**src/rtl/bus_rr_arbiter_pkg.sv**
```systemverilog
// Shared definitions for the four-master round-robin bus arbiter.
// Holds the master count, owner index width, IDLE/OWN state encoding,
// ENABLE_/DISABLE_ levels for active-low req_/grnt_, and the pick result type.
package bus_rr_arbiter_pkg;

  localparam int unsigned NUM_MASTERS = 4;
  localparam int unsigned OWNER_W     = 2;
  localparam int unsigned CNT_W       = 8;

  // Active-low bus handshake levels
  localparam logic ENABLE_  = 1'b0;
  localparam logic DISABLE_ = 1'b1;

  typedef enum logic {
    ST_IDLE = 1'b0,
    ST_OWN  = 1'b1
  } state_t;

  typedef logic [NUM_MASTERS-1:0] req_vec_t;

  // Winner of a round-robin search
  typedef struct packed {
    logic               vld;
    logic [OWNER_W-1:0] idx;
  } pick_t;

endpackage

```
**src/rtl/bus_rr_arbiter_if.sv**
```systemverilog
// Arbitration bundle between the bus masters and the arbiter.
// Signals: m0_req_..m3_req_ (active-low requests), m0_grnt_..m3_grnt_
// (active-low grants), owner/owner_vld (current owner index), tmo (watchdog revoke pulse).
// Modports: master = requesting side, slave = arbiter side.
interface bus_rr_arbiter_if;
  import bus_rr_arbiter_pkg::*;

  logic               m0_req_;
  logic               m1_req_;
  logic               m2_req_;
  logic               m3_req_;
  logic               m0_grnt_;
  logic               m1_grnt_;
  logic               m2_grnt_;
  logic               m3_grnt_;
  logic [OWNER_W-1:0] owner;
  logic               owner_vld;
  logic               tmo;

  modport master (
    output m0_req_, m1_req_, m2_req_, m3_req_,
    input  m0_grnt_, m1_grnt_, m2_grnt_, m3_grnt_, owner, owner_vld, tmo
  );

  modport slave (
    input  m0_req_, m1_req_, m2_req_, m3_req_,
    output m0_grnt_, m1_grnt_, m2_grnt_, m3_grnt_, owner, owner_vld, tmo
  );

endinterface

```
**src/rtl/bus_rr_pick.sv**
```systemverilog
// Combinational round-robin search.
// Ports: req (active-high request vector), last (most recent owner),
// pick_c (first requester in order last+1, last+2, last+3, last; vld=0 if none).
module bus_rr_pick
  import bus_rr_arbiter_pkg::*;
(
  input  req_vec_t           req,
  input  logic [OWNER_W-1:0] last,
  output pick_t              pick_c
);

  logic [OWNER_W-1:0] idx;

  // Walk the order backwards so the earliest requester in search order wins.
  always_comb begin
    pick_c = '0;
    idx    = '0;
    for (int k = NUM_MASTERS; k >= 1; k--) begin
      idx = last + OWNER_W'(k);
      if (req[idx]) begin
        pick_c.vld = 1'b1;
        pick_c.idx = idx;
      end
    end
  end

endmodule

```
**src/rtl/bus_rr_arbiter.sv**
```systemverilog
// Round-robin arbiter for the shared four-master bus, with a mandatory
// one-cycle turnaround between owners.
// Ports: clk, reset (async, active-high), bus (slave modport: req_/grnt_,
// owner, owner_vld, tmo). All bus outputs are registered.
// Optional hold-time watchdog enabled by defining BUS_ARB_WATCHDOG_EN;
// HOLD_LIMIT (2..255) is the max granted cycles while another master waits.
module bus_rr_arbiter
  import bus_rr_arbiter_pkg::*;
#(
  parameter int unsigned HOLD_LIMIT = 16
) (
  input  logic           clk,
  input  logic           reset,
  bus_rr_arbiter_if.slave bus
);

  if (HOLD_LIMIT < 2 || HOLD_LIMIT > 255) begin : g_bad_limit
    $error("HOLD_LIMIT out of range 2..255");
  end

  req_vec_t           req;
  req_vec_t           others_c;
  pick_t              pick_c;
  state_t             state, state_nxt;
  logic [OWNER_W-1:0] last_q, last_nxt;
  logic [OWNER_W-1:0] owner_q, owner_nxt;
  req_vec_t           grnt_q, grnt_nxt;
  logic               vld_q, vld_nxt;
  logic               tmo_q, tmo_nxt;
  logic               release_c;
  logic               revoke_c;

  // Active-high view of the requests
  assign req = ~{bus.m3_req_, bus.m2_req_, bus.m1_req_, bus.m0_req_};

  // Requests from everyone except the current owner
  always_comb begin
    others_c          = req;
    others_c[owner_q] = 1'b0;
  end

  assign release_c = (state == ST_OWN) && !req[owner_q];

  bus_rr_pick u_pick (
    .req    (req),
    .last   (last_q),
    .pick_c (pick_c)
  );

`ifdef BUS_ARB_WATCHDOG_EN
  logic [CNT_W-1:0] hold_q;

  // Normal release wins over a revoke on the same edge
  assign revoke_c = (state == ST_OWN) && !release_c && (others_c != '0) &&
                    (hold_q == CNT_W'(HOLD_LIMIT - 1));

  // Counts owned cycles during which some other master is waiting
  always_ff @(posedge clk or posedge reset) begin
    if (reset) begin
      hold_q <= '0;
    end else if (state == ST_IDLE) begin
      hold_q <= '0;
    end else if ((others_c != '0) && (hold_q != CNT_W'(HOLD_LIMIT))) begin
      hold_q <= hold_q + CNT_W'(1);
    end
  end
`else
  assign revoke_c = 1'b0;
`endif

  // State, pointer and output registers
  always_ff @(posedge clk or posedge reset) begin
    if (reset) begin
      state   <= ST_IDLE;
      last_q  <= OWNER_W'(NUM_MASTERS - 1);
      owner_q <= '0;
      grnt_q  <= '1;
      vld_q   <= 1'b0;
      tmo_q   <= 1'b0;
    end else begin
      state   <= state_nxt;
      last_q  <= last_nxt;
      owner_q <= owner_nxt;
      grnt_q  <= grnt_nxt;
      vld_q   <= vld_nxt;
      tmo_q   <= tmo_nxt;
    end
  end

  // Next state, owner and priority pointer
  always_comb begin
    state_nxt = state;
    last_nxt  = last_q;
    owner_nxt = owner_q;
    case (state)
      ST_IDLE: begin
        if (pick_c.vld) begin
          state_nxt = ST_OWN;
          owner_nxt = pick_c.idx;
          last_nxt  = pick_c.idx;
        end
      end
      ST_OWN: begin
        if (release_c || revoke_c) begin
          state_nxt = ST_IDLE;
        end
      end
      default: state_nxt = ST_IDLE;
    endcase
  end

  // Next values of the registered bus outputs
  always_comb begin
    grnt_nxt = '1;
    vld_nxt  = (state_nxt == ST_OWN);
    tmo_nxt  = revoke_c;
    if (state_nxt == ST_OWN) begin
      grnt_nxt[owner_nxt] = ENABLE_;
    end
  end

  assign bus.m0_grnt_  = grnt_q[0];
  assign bus.m1_grnt_  = grnt_q[1];
  assign bus.m2_grnt_  = grnt_q[2];
  assign bus.m3_grnt_  = grnt_q[3];
  assign bus.owner     = owner_q;
  assign bus.owner_vld = vld_q;
  assign bus.tmo       = tmo_q;

endmodule

```
**src/flat_wrapper.sv**
```systemverilog
// flat-port wrapper written by rule: the top's interface ports become plain ports
module bus_rr_arbiter_flat import bus_rr_arbiter_pkg::*;
#(
  parameter int unsigned HOLD_LIMIT = 16
)
  (clk, reset, bus_m0_req_, bus_m1_req_, bus_m2_req_, bus_m3_req_, bus_m0_grnt_, bus_m1_grnt_, bus_m2_grnt_, bus_m3_grnt_, bus_owner, bus_owner_vld, bus_tmo);
  bus_rr_arbiter_if bus_i ();
  input  logic clk;
  input  logic reset;
  input wire logic [$bits(bus_i.m0_req_)-1:0] bus_m0_req_;
  input wire logic [$bits(bus_i.m1_req_)-1:0] bus_m1_req_;
  input wire logic [$bits(bus_i.m2_req_)-1:0] bus_m2_req_;
  input wire logic [$bits(bus_i.m3_req_)-1:0] bus_m3_req_;
  output wire logic [$bits(bus_i.m0_grnt_)-1:0] bus_m0_grnt_;
  output wire logic [$bits(bus_i.m1_grnt_)-1:0] bus_m1_grnt_;
  output wire logic [$bits(bus_i.m2_grnt_)-1:0] bus_m2_grnt_;
  output wire logic [$bits(bus_i.m3_grnt_)-1:0] bus_m3_grnt_;
  output wire logic [$bits(bus_i.owner)-1:0] bus_owner;
  output wire logic [$bits(bus_i.owner_vld)-1:0] bus_owner_vld;
  output wire logic [$bits(bus_i.tmo)-1:0] bus_tmo;
  assign bus_i.m0_req_ = bus_m0_req_;
  assign bus_i.m1_req_ = bus_m1_req_;
  assign bus_i.m2_req_ = bus_m2_req_;
  assign bus_i.m3_req_ = bus_m3_req_;
  assign bus_m0_grnt_ = bus_i.m0_grnt_;
  assign bus_m1_grnt_ = bus_i.m1_grnt_;
  assign bus_m2_grnt_ = bus_i.m2_grnt_;
  assign bus_m3_grnt_ = bus_i.m3_grnt_;
  assign bus_owner = bus_i.owner;
  assign bus_owner_vld = bus_i.owner_vld;
  assign bus_tmo = bus_i.tmo;
  bus_rr_arbiter #(.HOLD_LIMIT(HOLD_LIMIT)) u_core (.clk(clk), .reset(reset), .bus(bus_i));
endmodule
```
**config.mk**
```make
export PLATFORM = asap7
export DESIGN_NAME = bus_rr_arbiter_flat
export DESIGN_NICKNAME = d
export VERILOG_FILES = /design/src/rtl/bus_rr_arbiter_pkg.sv /design/src/rtl/bus_rr_arbiter_if.sv /design/src/rtl/bus_rr_pick.sv /design/src/rtl/bus_rr_arbiter.sv /design/src/flat_wrapper.sv
export SDC_FILE = /design/constraint.sdc
export NUM_CORES = 1
export LEC_CHECK = 0
export BUFFER_PORTS_ARGS = -buffer_cell BUFx2_ASAP7_75t_R
export CORE_UTILIZATION = 27
export CORNER = TC
export DETAILED_ROUTE_END_ITERATION = 8
export HOLD_SLACK_MARGIN = 15.0
export MAX_ROUTING_LAYER = M5
export SKIP_CTS_REPAIR_TIMING = 1
export SLEW_MARGIN = 20
export SYNTH_ARGS = -nofsm -noshare
export SYNTH_HDL_FRONTEND = slang
export SYNTH_SLANG_ARGS = --single-unit
```
**constraint.sdc**
```tcl
# times in ps, capacitances in fF
create_clock -name clk -period 334 [get_ports clk]
set_input_delay 33.4 -clock clk [delete_from_list [all_inputs] [get_ports clk]]
set_output_delay 33.4 -clock clk [all_outputs]
set_load 2 [all_outputs]
```
**asap7_excerpts/config.mk**
```make
# Some lines of asap7/config.mk
# A value set with ?= is a default, which the design's own settings replace.
export DONT_USE_CELLS          = *x1p*_ASAP7* *xp*_ASAP7*
export DONT_USE_CELLS          += SDF* ICG*
export IO_PLACER_H             ?= M4
export IO_PLACER_V             ?= M5
export MIN_ROUTING_LAYER       ?= M2
export MIN_CLK_ROUTING_LAYER   ?= M4
export MAX_ROUTING_LAYER       ?= M7
```
**asap7_excerpts/tech.lef**
```lef
# Some lines of asap7/lef/asap7_tech_1x_201209.lef
LAYER M2
  TYPE ROUTING ;
  DIRECTION HORIZONTAL ;
  WIDTH 0.018 ;
  PITCH 0.045 0.036 ;
END M2
LAYER M3
  TYPE ROUTING ;
  DIRECTION VERTICAL ;
  PITCH 0.036 ;
  WIDTH 0.018 ;
END M3
LAYER M4
  TYPE ROUTING ;
  DIRECTION HORIZONTAL ;
  PITCH 0.048 ;
  WIDTH 0.024 ;
END M4
LAYER M5
  TYPE ROUTING ;
  DIRECTION VERTICAL ;
  PITCH 0.048 ;
  WIDTH 0.024 ;
END M5
LAYER M6
  TYPE ROUTING ;
  DIRECTION HORIZONTAL ;
  PITCH 0.064 ;
  WIDTH 0.032 ;
END M6
LAYER M7
  TYPE ROUTING ;
  DIRECTION VERTICAL ;
  PITCH 0.064 ;
  WIDTH 0.032 ;
  TYPE ROUTING ;
  DIRECTION VERTICAL ;
END M7
# Some lines of asap7/lef/asap7sc7p5t_28_R_1x_220121a.lef
SITE asap7sc7p5t
  CLASS CORE ;
  SIZE 0.054 BY 0.270 ;
END asap7sc7p5t
```
**asap7_excerpts/setRC.tcl**
```tcl
# Some lines of asap7/setRC.tcl
# Resistance in kohm and capacitance in fF, per um of wire. Final timing uses extracted values instead.
set_layer_rc -layer M2 -resistance 4.62311E-02 -capacitance 1.84542E-01
set_layer_rc -layer M3 -resistance 3.63251E-02 -capacitance 1.53955E-01
set_layer_rc -layer M4 -resistance 2.03083E-02 -capacitance 1.89434E-01
set_layer_rc -layer M5 -resistance 1.93005E-02 -capacitance 1.71593E-01
set_layer_rc -layer M6 -resistance 1.18619E-02 -capacitance 1.76146E-01
set_layer_rc -layer M7 -resistance 1.25311E-02 -capacitance 1.47030E-01
set_wire_rc -signal -resistance 3.23151E-02 -capacitance 1.73323E-01
set_wire_rc -clock -resistance 5.13971E-02 -capacitance 1.44549E-01
```
**asap7_excerpts/cells.lib**
```liberty
/* Excerpt of the cell library that the flow read, with its values unchanged. Cells: for some kinds
   of gate, the type with the most instances after synthesis of run 1. It also covers part of the
   worst setup path after layout of run 1. Delay tables are given for some arcs of that path, cut to
   the rows and columns near its slews and loads. Where several tables fit an arc's edges, the
   slowest sets its delay; tables that set no delay on this path are left out. Units and nominal
   conditions, the same in each file, are given once. Other cells, attributes and tables are
   omitted. */
/* asap7/lib/NLDM/asap7sc7p5t_AO_RVT_TT_nldm_211120.lib.gz */
library (asap7sc7p5t_AO_RVT_TT_nldm_211120) {
  delay_model : table_lookup;
  capacitive_load_unit (1,ff);
  leakage_power_unit : "1pW";
  time_unit : "1ps";
  voltage_unit : "1V";
  input_threshold_pct_fall : 50;
  input_threshold_pct_rise : 50;
  nom_temperature : 25;
  nom_voltage : 0.7;
  output_threshold_pct_fall : 50;
  output_threshold_pct_rise : 50;
  slew_lower_threshold_pct_fall : 10;
  slew_lower_threshold_pct_rise : 10;
  slew_upper_threshold_pct_fall : 90;
  slew_upper_threshold_pct_rise : 90;
  operating_conditions (PVT_0P7V_25C) {
    process : 1;
    temperature : 25;
    voltage : 0.7;
  }
  lu_table_template (delay_template_7x7_x1) {
    variable_1 : input_net_transition;
    variable_2 : total_output_net_capacitance;
  }
  cell (AO221x2_ASAP7_75t_R) {
    area : 0.16038;
    pin (Y) {
      direction : output;
      function : "(A1 * A2) + (B1 * B2) + (C)";
      timing () {
        related_pin : "C";
        timing_sense : positive_unate;
        timing_type : combinational;
        when : "(A1 * !A2 * B1 * !B2)";
        cell_fall (delay_template_7x7_x1) {
          index_1 ("5, 10, 20");
          index_2 ("1.44, 2.88, 5.76");
          values ( \
            "35.9169, 40.0922, 46.7276", \
            "37.1842, 41.3602, 47.9695", \
            "39.6526, 43.8206, 50.47" \
          );
        }
      }
    }
    pin (A1) {
      direction : input;
      capacitance : 0.47135;
      rise_capacitance : 0.464397;
      fall_capacitance : 0.47135;
    }
    pin (A2) {
      direction : input;
      capacitance : 0.437134;
      rise_capacitance : 0.435145;
      fall_capacitance : 0.437134;
    }
    pin (B1) {
      direction : input;
      capacitance : 0.517559;
      rise_capacitance : 0.51737;
      fall_capacitance : 0.517559;
    }
    pin (B2) {
      direction : input;
      capacitance : 0.484716;
      rise_capacitance : 0.484716;
      fall_capacitance : 0.479205;
    }
    pin (C) {
      direction : input;
      capacitance : 0.481283;
      rise_capacitance : 0.474707;
      fall_capacitance : 0.481283;
    }
  }
}
/* asap7/lib/NLDM/asap7sc7p5t_INVBUF_RVT_TT_nldm_220122.lib.gz */
library (asap7sc7p5t_INVBUF_RVT_TT_nldm_211120) {
  lu_table_template (delay_template_7x7_x1) {
    variable_1 : input_net_transition;
    variable_2 : total_output_net_capacitance;
  }
  cell (INVx1_ASAP7_75t_R) {
    area : 0.04374;
    leakage_power () {
      value : 51.1588;
    }
    pin (Y) {
      direction : output;
      function : "!A";
    }
    pin (A) {
      direction : input;
      capacitance : 0.619928;
      rise_capacitance : 0.619928;
      fall_capacitance : 0.619647;
    }
  }
  cell (INVx2_ASAP7_75t_R) {
    area : 0.05832;
    pin (Y) {
      direction : output;
      function : "!A";
      timing () {
        related_pin : "A";
        timing_sense : negative_unate;
        timing_type : combinational;
        cell_rise (delay_template_7x7_x1) {
          index_1 ("10, 20");
          index_2 ("1.44, 2.88");
          values ( \
            "8.27935, 11.1874", \
            "11.0707, 14.8192" \
          );
        }
        cell_fall (delay_template_7x7_x1) {
          index_1 ("20, 40, 80, 160");
          index_2 ("2.88, 5.76, 11.52");
          values ( \
            "12.9774, 18.1067, 27.4291", \
            "17.2747, 24.2315, 34.7631", \
            "22.9061, 32.6405, 46.77", \
            "30.1373, 43.4081, 62.7872" \
          );
        }
      }
    }
    pin (A) {
      direction : input;
      capacitance : 1.19281;
      rise_capacitance : 1.19281;
      fall_capacitance : 1.19161;
    }
  }
}
/* asap7/lib/NLDM/asap7sc7p5t_OA_RVT_TT_nldm_211120.lib.gz */
library (asap7sc7p5t_OA_RVT_TT_nldm_211120) {
  lu_table_template (delay_template_7x7_x1) {
    variable_1 : input_net_transition;
    variable_2 : total_output_net_capacitance;
  }
  cell (OA21x2_ASAP7_75t_R) {
    area : 0.10206;
    pin (Y) {
      direction : output;
      function : "(A1 * B) + (A2 * B)";
      timing () {
        related_pin : "A1";
        timing_sense : positive_unate;
        timing_type : combinational;
        cell_fall (delay_template_7x7_x1) {
          index_1 ("20, 40");
          index_2 ("1.44, 2.88");
          values ( \
            "27.6404, 31.1131", \
            "32.2388, 35.7356" \
          );
        }
      }
    }
    pin (A1) {
      direction : input;
      capacitance : 0.554684;
      rise_capacitance : 0.547145;
      fall_capacitance : 0.554684;
    }
    pin (A2) {
      direction : input;
      capacitance : 0.584891;
      rise_capacitance : 0.583924;
      fall_capacitance : 0.584891;
    }
    pin (B) {
      direction : input;
      capacitance : 0.572654;
      rise_capacitance : 0.572654;
      fall_capacitance : 0.565111;
    }
  }
}
/* asap7/lib/NLDM/asap7sc7p5t_SEQ_RVT_TT_nldm_220123.lib */
library (asap7sc7p5t_SEQ_RVT_TT_nldm_220123) {
  lu_table_template (delay_template_7x7) {
    variable_1 : input_net_transition;
    variable_2 : total_output_net_capacitance;
  }
  cell (DFFASRHQNx1_ASAP7_75t_R) {
    area : 0.37908;
    leakage_power () {
      value : 288.555;
    }
    pin (QN) {
      direction : output;
      function : "IQN";
      timing () {
        related_pin : "CLK";
        timing_sense : non_unate;
        timing_type : rising_edge;
        cell_rise (delay_template_7x7) {
          index_1 ("10, 20, 40");
          index_2 ("1.44, 2.88, 5.76");
          values ( \
            "58.1956, 66.7304, 80.8384", \
            "61.5683, 70.0939, 84.197", \
            "67.1315, 75.668, 89.7751" \
          );
        }
      }
    }
    pin (CLK) {
      direction : input;
      capacitance : 0.462899;
      rise_capacitance : 0.462899;
      fall_capacitance : 0.461096;
    }
    pin (D) {
      direction : input;
      capacitance : 0.561679;
      rise_capacitance : 0.561679;
      fall_capacitance : 0.558755;
    }
    pin (RESETN) {
      direction : input;
      capacitance : 0.73979;
      rise_capacitance : 0.73979;
      fall_capacitance : 0.737324;
    }
    pin (SETN) {
      direction : input;
      capacitance : 1.07945;
      rise_capacitance : 1.07724;
      fall_capacitance : 1.07945;
    }
    ff (IQN,IQNN) {
      clear : "!SETN";
      clocked_on : "CLK";
      next_state : "!D";
      preset : "!RESETN";
    }
  }
}
/* asap7/lib/NLDM/asap7sc7p5t_SIMPLE_RVT_TT_nldm_211120.lib.gz */
library (asap7sc7p5t_SIMPLE_RVT_TT_nldm_211120) {
  lu_table_template (delay_template_7x7_x1) {
    variable_1 : input_net_transition;
    variable_2 : total_output_net_capacitance;
  }
  cell (NAND2x1_ASAP7_75t_R) {
    area : 0.08748;
    leakage_power () {
      value : 91.2355;
    }
    pin (Y) {
      direction : output;
      function : "(!A) + (!B)";
    }
    pin (A) {
      direction : input;
      capacitance : 0.990183;
      rise_capacitance : 0.990183;
      fall_capacitance : 0.953971;
    }
    pin (B) {
      direction : input;
      capacitance : 0.990331;
      rise_capacitance : 0.988843;
      fall_capacitance : 0.990331;
    }
  }
  cell (OR3x1_ASAP7_75t_R) {
    area : 0.08748;
    pin (Y) {
      direction : output;
      function : "(A) + (B) + (C)";
      timing () {
        related_pin : "B";
        timing_sense : positive_unate;
        timing_type : combinational;
        cell_rise (delay_template_7x7_x1) {
          index_1 ("5, 10, 20");
          index_2 ("0.72, 1.44");
          values ( \
            "13.835, 16.9088", \
            "15.564, 18.6326", \
            "18.5964, 21.6863" \
          );
        }
      }
    }
    pin (A) {
      direction : input;
      capacitance : 0.591509;
      rise_capacitance : 0.591509;
      fall_capacitance : 0.589412;
    }
    pin (B) {
      direction : input;
      capacitance : 0.553062;
      rise_capacitance : 0.541743;
      fall_capacitance : 0.553062;
    }
    pin (C) {
      direction : input;
      capacitance : 0.553348;
      rise_capacitance : 0.540973;
      fall_capacitance : 0.553348;
    }
  }
}
```
# Word level (Yosys, flattened, before mapping)
# Index checks and enable logic that the tools add are counted.
totals:
  elab_cells: 43
  in_bits: 6
  reg_bits: 9
  output_inout_bits: 8
op_classes:
  muxes: 22
  n_addsub: 3
  n_lt_le_gt_ge: 7
  reduce_logical: 4
  bitwise_logic: 3
ops:
  columns: ["op", "count"]
  rows:
  - ["less-than comparator 2 x 3 -> 1 bit, second input constant", 6]
  - ["two-way mux 3 bit", 4]
  - ["binary-select mux 1 bit (select 2 bit)", 5]
  - ["two-way mux 1 bit", 8]
  - ["inverter 4 bit", 2]
  - ["adder 2 bit, second input constant", 2]
  - ["two-way mux 2 bit", 2]
  - ["two-way mux 4 bit", 1]
  - ["adder 2 x 1 -> 2 bit, second input constant", 1]
  - ["demux 1 bit (select 2 bit)", 1]
  - ["greater-or-equal comparator 2 x 1 -> 1 bit, second input constant", 1]
  - ["logical AND 1 bit", 2]
  - ["case mux 1 bit (2 select lines)", 1]
  - ["AND reduction 2 bit", 1]
  - ["zero test 1 bit", 1]
  - ["inverter 1 bit", 1]

# Logic depth before layout (Yosys ltp)
# Gate-level depths: netlist of run 1.
depth:
  ltp_word: 15
  ltp_mapped: 6
  ltp_nobuf: 5

# By module
# From an unflattened synthesis of run 1, not the netlist that was laid out.
hier_totals:
  hier_cells: 68
  hier_area_um2: 8.340
modules_own_cells:
  columns: ["mod", "area_per_inst_um2", "n_inst", "seq_area_each_um2", "cells_each"]
  rows:
  - ["bus_rr_arbiter", 7.042, 1, 3.412, 52]
  - ["bus_rr_pick", 1.298, 1, 0.000, 16]

# Worst setup path after synthesis of run 1
# No wires, ideal clock.
synth_path:
  kind: "register -> register"
  start: "register u_core.state"
  end: "register u_core.grnt_q[0]"
  path_slack_ps: 132.2
  path_stages_with_launch: 6
  period_less_slack_ps: 201.8
  path_buffers: 0
  setup_ps: 18.9
  arrival_time_ps: 182.9
  path_cell_list: "DFFASRHQNx1 INVx2 OA21x2 AO221x2 INVx2 OR3x1"
synth_between:
  elab_chain_len: 7
synth_lines:
  columns: ["element", "line_no", "source"]
  rows:
  - ["start: declaration", "bus_rr_arbiter.sv:24", "state_t state, state_nxt;"]
  - ["start signal: assignment", "bus_rr_arbiter.sv:81", "state <= state_nxt;"]
  - ["two-way mux 2 bit (*)", "bus_rr_arbiter.sv:95", "case (state)"]
  - ["named net u_core.owner_nxt[0]", "bus_rr_arbiter.sv:26", "logic [OWNER_W-1:0] owner_q, owner_nxt;"]
  - ["less-than comparator 2 x 3 -> 1 bit (not written as such) / greater-or-equal comparator 2 x 1 -> 1 bit (equally long branches)", "bus_rr_arbiter.sv:118", "grnt_nxt[owner_nxt] = ENABLE_;"]
  - ["logical AND 1 bit (not written as such)", "bus_rr_arbiter.sv:118", null]
  - ["two-way mux 1 bit (not written as such)", "bus_rr_arbiter.sv:118", null]
  - ["demux 1 bit (select 2 bit) (*)", "bus_rr_arbiter.sv:118", null]
  - ["inverter 4 bit (no line) (*)", null, null]
  - ["two-way mux 4 bit (*)", "bus_rr_arbiter.sv:117", "if (state_nxt == ST_OWN) begin"]
  - ["named net u_core.grnt_nxt[0]", "bus_rr_arbiter.sv:27", "req_vec_t grnt_q, grnt_nxt;"]
  - ["end signal: assignment", "bus_rr_arbiter.sv:84", "grnt_q <= grnt_nxt;"]
  - ["end: declaration", "bus_rr_arbiter.sv:27", null]
# The timed path passes the listed nets; every way through them passes the cells marked *.
# A chain may end at the register's enable or synchronous reset.

# Worst setup path after layout of run 1
# Ends and elaborated chain as after synthesis.

# The excerpt's cells in the synthesized netlist of run 1
synth_cells_by_type:
  columns: ["cell", "count", "area_um2"]
  rows:
  - ["INVx1", 13, 0.569]
  - ["DFFASRHQNx1", 9, 3.412]
  - ["NAND2x1", 4, 0.350]
  - ["OR3x1", 4, 0.350]
  - ["OA21x2", 3, 0.306]
  - ["AO221x2", 2, 0.321]
  - ["INVx2", 2, 0.117]
  - ["other types (18)", 25, 2.989]
  - ["total", 62, 8.413]

# Slew, load and delay along the final worst setup path of run 1
# With extracted wires. A load is pins plus wire; the timer also models wire resistance, so a delay can differ from the table's value at that load.
layout_path_start:
  kind: "register -> register"
  launch_clk_at_ps: 37.8
layout_arcs:
  columns: ["cell", "pins", "edges", "wire_delay_in_ps", "input_transition_ps", "output_load_fF", "cell_delay_ps", "out_arrival_ps"]
  rows:
  - ["DFFASRHQNx1", "CLK->QN", "rise->rise", 0.0, 18.0, 4.28, 75.8, 113.7]
  - ["INVx2", "A->Y", "rise->fall", 1.0, 53.4, 4.72, 24.0, 138.6]
  - ["OA21x2", "A1->Y", "fall->fall", 0.4, 29.8, 0.58, 27.8, 166.8]
  - ["AO221x2", "C->Y", "fall->fall", 0.1, 8.7, 2.50, 39.8, 206.7]
  - ["INVx2", "A->Y", "fall->rise", 0.2, 18.5, 1.99, 12.0, 218.9]
  - ["OR3x1", "B->Y", "rise->rise", 0.1, 13.7, 0.68, 16.5, 235.5]
layout_capture:
  arrival_time_ps: 235.5
  required_time_ps: 354.4
  path_slack_ps: 118.8

==> run_results.csv, run 1 <==
group,metric,value,unit
worst_setup_path,reg2regPathDepth,5,
placement,io_buffer_count,12,
timing,hold_violations,0,
worst_setup_path,cp_common_cell,"INVx2",
worst_setup_path,critical_path.top_delay_family,"flip-flops",
die,fp.coreArea,29.7,µm²
yosys,synth_seq_area_share,40.6,%
worst_setup_path,r2r_slack,119,ps
routing,firstDrtPassIters,2,
finish,drive_above_1_share,37.3,%
worst_setup_path,cp_max_fo,6,
global_route,grt_pass1_wl,224,µm
yosys,netlist_area,8.41,µm²
finish,diodes,0,
global_route,m4_usage,0.784,%
routing,m4_length,8,µm
timing,fmax,4650,MHz
worst_setup_path,reg2reg_from,"u_core.state",
clock_network,clkSinkCount,9,
routing,drtAntennaViolNets,0,
worst_setup_path,worst_path_max_delay_cell,"DFFASRHQNx1",
yosys,netlist_instances,62,
global_route,grt_max_degree,10,
clock_network,clockBufferDepth,2,
die,start_util,28.3,%
global_route,grt_pass1_vias,516,
timing,setup_ws,119,ps
yosys,synthFlopType,"DFFASRHQNx1",
timing,setup_viol,0,
yosys,ys_warn_count,1,
finish,mostFrequentLayoutCell,"BUFx2",
clock_network,clk_pin_slew,18,ps
finish,layout_common_cells,"BUFx2, INVx1, DFFASRHQNx1, TIEHIx1",
global_route,grt_usage,3.97,%
worst_setup_path,slowest_delay,76,ps
hold_path,min_path_type,"in -> async",
clock_network,htree_levels,1,
flow_run,maxCapViolCount,0,
clock_network,clock_latency,38,ps
routing,drtIter0Drc,18,
timing,finClkSkew,2.64,ps
yosys,ys_ff_latch,9,
placement,dp_hpwl,115,µm
yosys,async_reset_ff_share,100,%
routing,wl,135,µm
finish,final_area,10.7,µm²
clock_network,cts_made_buffers,3,
global_route,top_usage_layer,"M2",
routing,wl_per_cell,1.10,µm
global_route,use_m3,4.78,%
worst_setup_path,reg2reg_to,"u_core.grnt_q[0]",
timing,worst_pin_slew,94.7,ps
worst_setup_path,crit_chain,"INVx2 -> OA21x2 -> AO221x2 -> INVx2 -> OR3x1",
placement,place_area,10.4,µm²
power,peakVddDrop,6.17,mV
finish,area_growth,27.4,%
global_route,overflow,0,
worst_setup_path,critPathArrivalTime,236,ps
timing,max_slew_margin,70.4,%
outcome,status,"finished clean",
timing,period_share,64.4,%
worst_setup_path,worstSetupPathType,"reg -> reg",
routing,wl_m3,57,µm
die,die_w,7.58,µm
worst_setup_path,worstPathRequired,354,ps
timing,tns,0,ps
placement,pre_cts_ws,124,ps
die,pin_count,14,
timing,rsz0062_at_grt,"no",
placement,globalplace.congestion,0.515,
routing,dr_total_vias,565,
timing,whs,29.3,ps
routing,m2_length,64,µm
timing,fin_crit,215,ps
global_route,grt_use_m2,7.94,%
clock_network,cts_tree,"built",
routing,vias_per_cell,4.59,
worst_setup_path,critPathBufInv,2,
die,die_y,7.58,µm
worst_setup_path,path_depth,5,
power,total_power,0.190,mW
yosys,synth.avg_cell_area,0.136,µm²
worst_setup_path,end_kind,"flip-flop",
die,std_cell_rows,20,
die,die_area,57.5,µm²
power,p_leak,6.11,nW
finish,fin_nets,90,
clock_network,clockRootBuffer,"BUFx2",
yosys,ys_types,25,
power,p_per_area,17800,mW/mm²
timing,final_max_slew_viol_count,0,
worst_setup_path,worst_setup_path_start_kind,"flip-flop",
routing,drcViolationCount,0,
==> power by group <==
group / switching (mW) / internal [mW]
logic: 0.0508 / 0.0474
registers: 0.0160 / 0.0536
clock network: 0.0106 / 0.0121
total: 0.0774 / 0.113
==> cell usage after synthesis (all sizes together), types with 2 or more instances <==
| master | instances | area share, % |
|---|---|---|
| OA31 | 2 | 5.2 |
| NOR2 | 2 | 2.1 |
| AND3 | 3 | 3.1 |
| AOI22 | 2 | 3.5 |
| OR3 | 4 | 4.2 |
| BUF | 4 | 5.4 |
| AOI221 | 2 | 4.9 |
| OA21 | 3 | 3.6 |
| AO221 | 2 | 3.8 |
| INV | 16 | 9.2 |
| NAND2 | 4 | 4.2 |
| DFFASRHQN | 9 | 41 |
==> tightest hold or removal path, stage by stage <==
cell and delay (ps):
BUFx2 15, BUFx2 17, INVx1 37
==> cell type report <==
type | count | area, µm²
fillers | 155 | 19.0
clock buffers | 4 | 0.292
well taps | 40 | 1.17
multi-input cells | 31 | 3.69
inverters | 16 | 0.773
repair buffers | 13 | 0.948
flip-flops and latches | 9 | 3.41
tie cells | 10 | 0.437
==> kinds of logic after synthesis <==
family | after synthesis | synth area share [%]
compound gates | 15 | 26.9
buf+inv | 20 | 14.6
other cells | 2 | 1.04
flops | 9 | 40.6
simple gates | 16 | 17.0
==> sequential cells by signal, summed over array words and instances (netlist names) <==
signal	count
u_core.bus.owner	2
u_core.state	1
u_core.grnt_q	4
u_core.last_q	2
==> worst max path at each step <==
stage | endpoint | startpoint | slack [ps]
3_3_place_gp | u_core.grnt_q[1] | bus_m0_req_ | 123
4_1_cts | u_core.grnt_q[0] | u_core.state | 119
6_report | u_core.grnt_q[0] | u_core.state | 119
3_5_place_dp | u_core.grnt_q[1] | bus_m2_req_ | 124
5_1_grt | u_core.grnt_q[0] | u_core.state | 113
2_1_floorplan | u_core.grnt_q[0] | u_core.state | 132
==> metal layers <==
| layer | up-vias | part of all wire, % |
|---|---|---|
| M7 | - | 0 |
| M6 | 0 | 0 |
| M5 | 0 | 3.7 |
| M4 | 3 | 5.9 |
| M3 | 31 | 42 |
| M2 | 295 | 47 |
| M1 | 236 | - |
==> metrics by stage <==
step / utilization [%] / cells
finish: 36.0 / 123
global route: 36.0 / 123
CTS: 35.8 / 122
detailed placement: 34.8 / 118
global placement: 34.8 / 118
floorplan: - / 70
Note: power is estimated with default switching activity, not from simulation.
==> inputs of run 2 (changes only) <==
clock period = 216 ps   (was 334 ps; I/O delays follow)
==> run_results.csv, run 2 (same netlist as run 1, synthesis figures left out) <==
group,metric,value,unit
outcome,status,"finished clean",
worst_setup_path,cp_max_fo,6,
power,p_per_area,27900,mW/mm²
die,fp.coreArea,29.7,µm²
global_route,grt_pass1_vias,567,
worst_setup_path,worstSetupPathType,"reg -> reg",
finish,diodes,0,
clock_network,cts_tree,"built",
placement,place_area,10.5,µm²
die,start_util,28.3,%
clock_network,cts_made_buffers,3,
die,pin_count,14,
finish,drive_above_1_share,40.9,%
die,die_area,57.5,µm²
worst_setup_path,end_kind,"flip-flop",
power,peakVddDrop,8.10,mV
finish,fin_nets,95,
worst_setup_path,reg2regPathDepth,4,
worst_setup_path,reg2reg_to,"u_core.grnt_q[2]",
routing,drcViolationCount,0,
global_route,grt_pass1_wl,239,µm
worst_setup_path,reg2reg_from,"u_core.bus.owner[0]",
die,std_cell_rows,20,
finish,area_growth,32.6,%
timing,hold_violations,0,
finish,max_flop_register,"u_core.grnt_q",
routing,dr_total_vias,605,
timing,fin_crit,205,ps
timing,fmax,4890,MHz
clock_network,clockBufferDepth,2,
routing,drtIter0Drc,5,
routing,vias_per_cell,4.73,
worst_setup_path,worstPathRequired,248,ps
routing,wl,141,µm
timing,max_slew_margin,70.3,%
routing,drtAntennaViolNets,0,
routing,firstDrtPassIters,2,
finish,largest_reg_flops,4,
die,die_w,7.58,µm
hold_path,min_path_type,"in -> async",
clock_network,clockRootBuffer,"BUFx2",
clock_network,clkSinkCount,9,
clock_network,clk_pin_slew,17,ps
timing,period_share,94.7,%
timing,final_max_slew_viol_count,0,
finish,fin_cells,128,
worst_setup_path,critPathArrivalTime,237,ps
clock_network,clock_latency,38,ps
global_route,overflow,0,
timing,setup_viol,0,
placement,io_buffer_count,12,
finish,mostFrequentLayoutCell,"BUFx2",
finish,layout_common_cells,"BUFx2, INVx1, DFFASRHQNx1, TIEHIx1, BUFx3",
global_route,grt_max_degree,10,
die,die_y,7.58,µm
placement,dpl.cell_count,120,
worst_setup_path,r2r_slack,11,ps
placement,globalplace.congestion,0.511,
timing,tns,0,ps
flow_run,maxCapViolCount,0,
power,p_leak,6.64,nW
timing,finClkSkew,2.08,ps
routing,wl_per_cell,1.10,µm
worst_setup_path,worst_setup_path_start_kind,"flip-flop",
clock_network,htree_levels,1,
global_route,grt_usage,4.26,%
timing,rsz0062_at_grt,"no",
timing,worst_pin_slew,94.9,ps
finish,final_area,11.2,µm²
placement,dp_hpwl,118,µm
-- run 2: report_power, final --
part	switching, mW	leakage, nW	internal (mW)
clock network	0.0163	0.273	0.0187
logic	0.0850	4.65	0.0863
registers	0.0220	1.71	0.0829
-- run 2: area by class of cell --
cell class              count  area [µm²]
multi-input cells          31        3.69
fillers                   158        18.6
well taps                  40        1.17
repair buffers             18        1.39
tie cells                  10       0.437
clock buffers               4       0.292
inverters                  16       0.773
flip-flops and latches      9        3.41
-- run 2: how the worst max path moves through the flow --
stage | start | endpoint
finish | u_core.bus.owner[0] | u_core.grnt_q[2]
global route | u_core.bus.owner[0] | u_core.grnt_q[2]
CTS | u_core.state | u_core.grnt_q[1]
detailed placement | u_core.state | u_core.grnt_q[2]
global placement | u_core.state | u_core.grnt_q[1]
floorplan | u_core.state | u_core.grnt_q[0]
-- run 2: critical path, stage by stage (launching register included) --
cell and delay [ps]:
DFFASRHQNx1 81, NAND2x1 24, OA21x2 25, AOI221x1 30
OR3x1 37
-- run 2: layer usage --
| metal | share of wire, % | wire length, µm | up-vias | track usage [%] |
|---|---|---|---|---|
| M1 | - | - | 246 | - |
| M3 | 43 | 61 | 24 | 5.70 |
| M5 | 3.5 | 5 | 0 | 2.11 |
| M4 | 5.0 | 7 | 3 | 0.641 |
| M2 | 48 | 67 | 332 | 7.75 |
| M6 | 0 | 0 | 0 | - |
| M7 | 0 | 0 | - | - |
-- run 2: stage by stage --
step                      power [mW]  utilization (%)  worst slack, ps  hold slack [ps]
final                          0.311             37.5             11.4             18.1
after global routing           0.326             37.5             1.31             18.3
after CTS                      0.302             36.4             3.98            0.805
after detailed placement       0.267             35.4             7.27             44.8
after global placement         0.266             35.4             7.48             44.2
after floorplan                0.235                -             14.2             22.8
==> inputs of run 3 (changes only) <==
clock period = 220 ps   (was 216 ps; I/O delays follow)
==> run_results.csv, run 3 (same netlist as run 1, synthesis figures left out) <==
group,metric,value,unit
outcome,status,"finished clean",
routing,drtAntennaViolNets,0,
clock_network,cts_tree,"built",
timing,final_max_slew_viol_count,0,
global_route,grt_max_degree,10,
finish,largest_reg_flops,4,
global_route,overflow,0,
timing,fin_crit,206,ps
routing,drtIter0Drc,8,
routing,wl_per_cell,1.21,µm
clock_network,clk_pin_slew,17,ps
timing,hold_violations,0,
finish,fin_cells,127,
worst_setup_path,cp_max_fo,6,
die,die_y,7.58,µm
die,pin_count,14,
worst_setup_path,worst_path_max_delay_cell,"DFFASRHQNx1",
worst_setup_path,worst_setup_path_start_kind,"flip-flop",
finish,drive_above_1_share,40.2,%
worst_setup_path,worstPathRequired,241,ps
routing,m4_length,9,µm
placement,place_area,10.5,µm²
routing,drcViolationCount,0,
placement,io_buffer_count,12,
clock_network,clock_latency,38,ps
power,peakVddDrop,9.09,mV
routing,vias_per_cell,4.67,
finish,fin_util,37.2,%
power,power.share.switching,40.2,%
timing,tns,0,ps
clock_network,clockRootBuffer,"BUFx2",
finish,mostFrequentLayoutCell,"BUFx2",
flow_run,maxCapViolCount,0,
finish,max_flop_register,"u_core.grnt_q",
power,power.internal,0.182,mW
worst_setup_path,end_kind,"flip-flop",
finish,area_growth,31.5,%
clock_network,clkSinkCount,9,
routing,firstDrtPassIters,2,
power,p_per_area,27400,mW/mm²
finish,layout_common_cells,"BUFx2, INVx1, DFFASRHQNx1, TIEHIx1",
timing,whs,18.2,ps
clock_network,cts_made_buffers,3,
timing,max_slew_margin,70.6,%
placement,dpl.cell_count,120,
worst_setup_path,slowest_delay,69,ps
global_route,grt_usage,4.70,%
placement,globalplace.congestion,0.520,
routing,wl_m3,71,µm
timing,fmax,4840,MHz
power,p_leak,6.53,nW
timing,worst_pin_slew,93.9,ps
worst_setup_path,cp_common_cell,"INVx2",
timing,period_share,93.8,%
worst_setup_path,crit_chain,"INVx2 -> OA21x2 -> AO221x2 -> INVx2 -> OR3x1",
timing,setup_viol,0,
power,seq_power_share,33.6,%
finish,fin_nets,94,
die,die_w,7.58,µm
power,share_comb_of_total_power,55.2,%
worst_setup_path,critPathArrivalTime,227,ps
global_route,grt_pass1_vias,601,
finish,final_area,11.1,µm²
worst_setup_path,worstSetupPathType,"reg -> reg",
routing,wl,154,µm
power,power_frac_clock,11.3,%
finish,diodes,0,
die,std_cell_rows,20,
timing,rsz0062_at_grt,"no",
clock_network,htree_levels,1,
placement,dp_hpwl,128,µm
die,fp.coreArea,29.7,µm²
timing,finClkSkew,2.12,ps
clock_network,clockBufferDepth,2,
power,power_switching,0.122,mW
routing,dr_total_vias,593,
hold_path,min_path_type,"in -> async",
global_route,grt_pass1_wl,260,µm
die,die_area,57.5,µm²
routing,m2_length,68,µm
die,start_util,28.3,%
## run 3: changes by cell type in the layout (fill, tap and decap cells not counted)
cell	delta
BUFx3	-1
## run 3: metal layers
metal	part of all wire [%]	global-route usage, %
M2	44	8.14
M3	46	6.24
M4	5.8	1.35
M5	3.2	2.18
M6	0	-
M7	0	-
## run 3: through the flow
stage | setup slack (ps) | power [mW]
after floorplan | 18.2 | 0.231
after global placement | 8.98 | 0.261
after detailed placement | 6.85 | 0.263
after CTS | 4.45 | 0.298
after global routing | 5.32 | 0.318
final | 13.5 | 0.304
## run 3: cell type report
type | count | area (µm²)
tap | 40 | 1.17
tie | 10 | 0.437
timing repair buffer | 17 | 1.30
fill | 169 | 18.7
inverter | 16 | 0.773
sequential | 9 | 3.41
multi-input combinational | 31 | 3.69
clock buffer | 4 | 0.292
## run 3: final timing paths
kind,cells after the start,slack [ps],endpoint,from
max,5,14,u_core.grnt_q[2],u_core.state
min,3,18,u_core.bus.owner[0],reset
max reg2reg,5,14,u_core.grnt_q[2],u_core.state
min reg2reg,2,80,u_core.last_q[1],u_core.last_q[1]
max in group asynchronous,3,152,u_core.grnt_q[0],reset
min in group clk,4,36,u_core.last_q[0],bus_m2_req_
## run 3: power by group through the flow
stage	clock, mW	sequential (mW)	combinational [mW]
3_5_place_dp	0	0.105	0.158
4_1_cts	0.0354	0.103	0.159
5_1_grt	0.0376	0.104	0.177
2_1_floorplan	0	0.0986	0.132
3_3_place_gp	0	0.104	0.157
6_report	0.0342	0.102	0.167
## run 3: critical path, delay by kind of cell, from the launching register on
family	cells	cell delay, ps
flip-flops	1	69
AO/OA/AOI/OAI	2	67
buffers and inverters	2	34
AND/OR/NAND/NOR	1	17
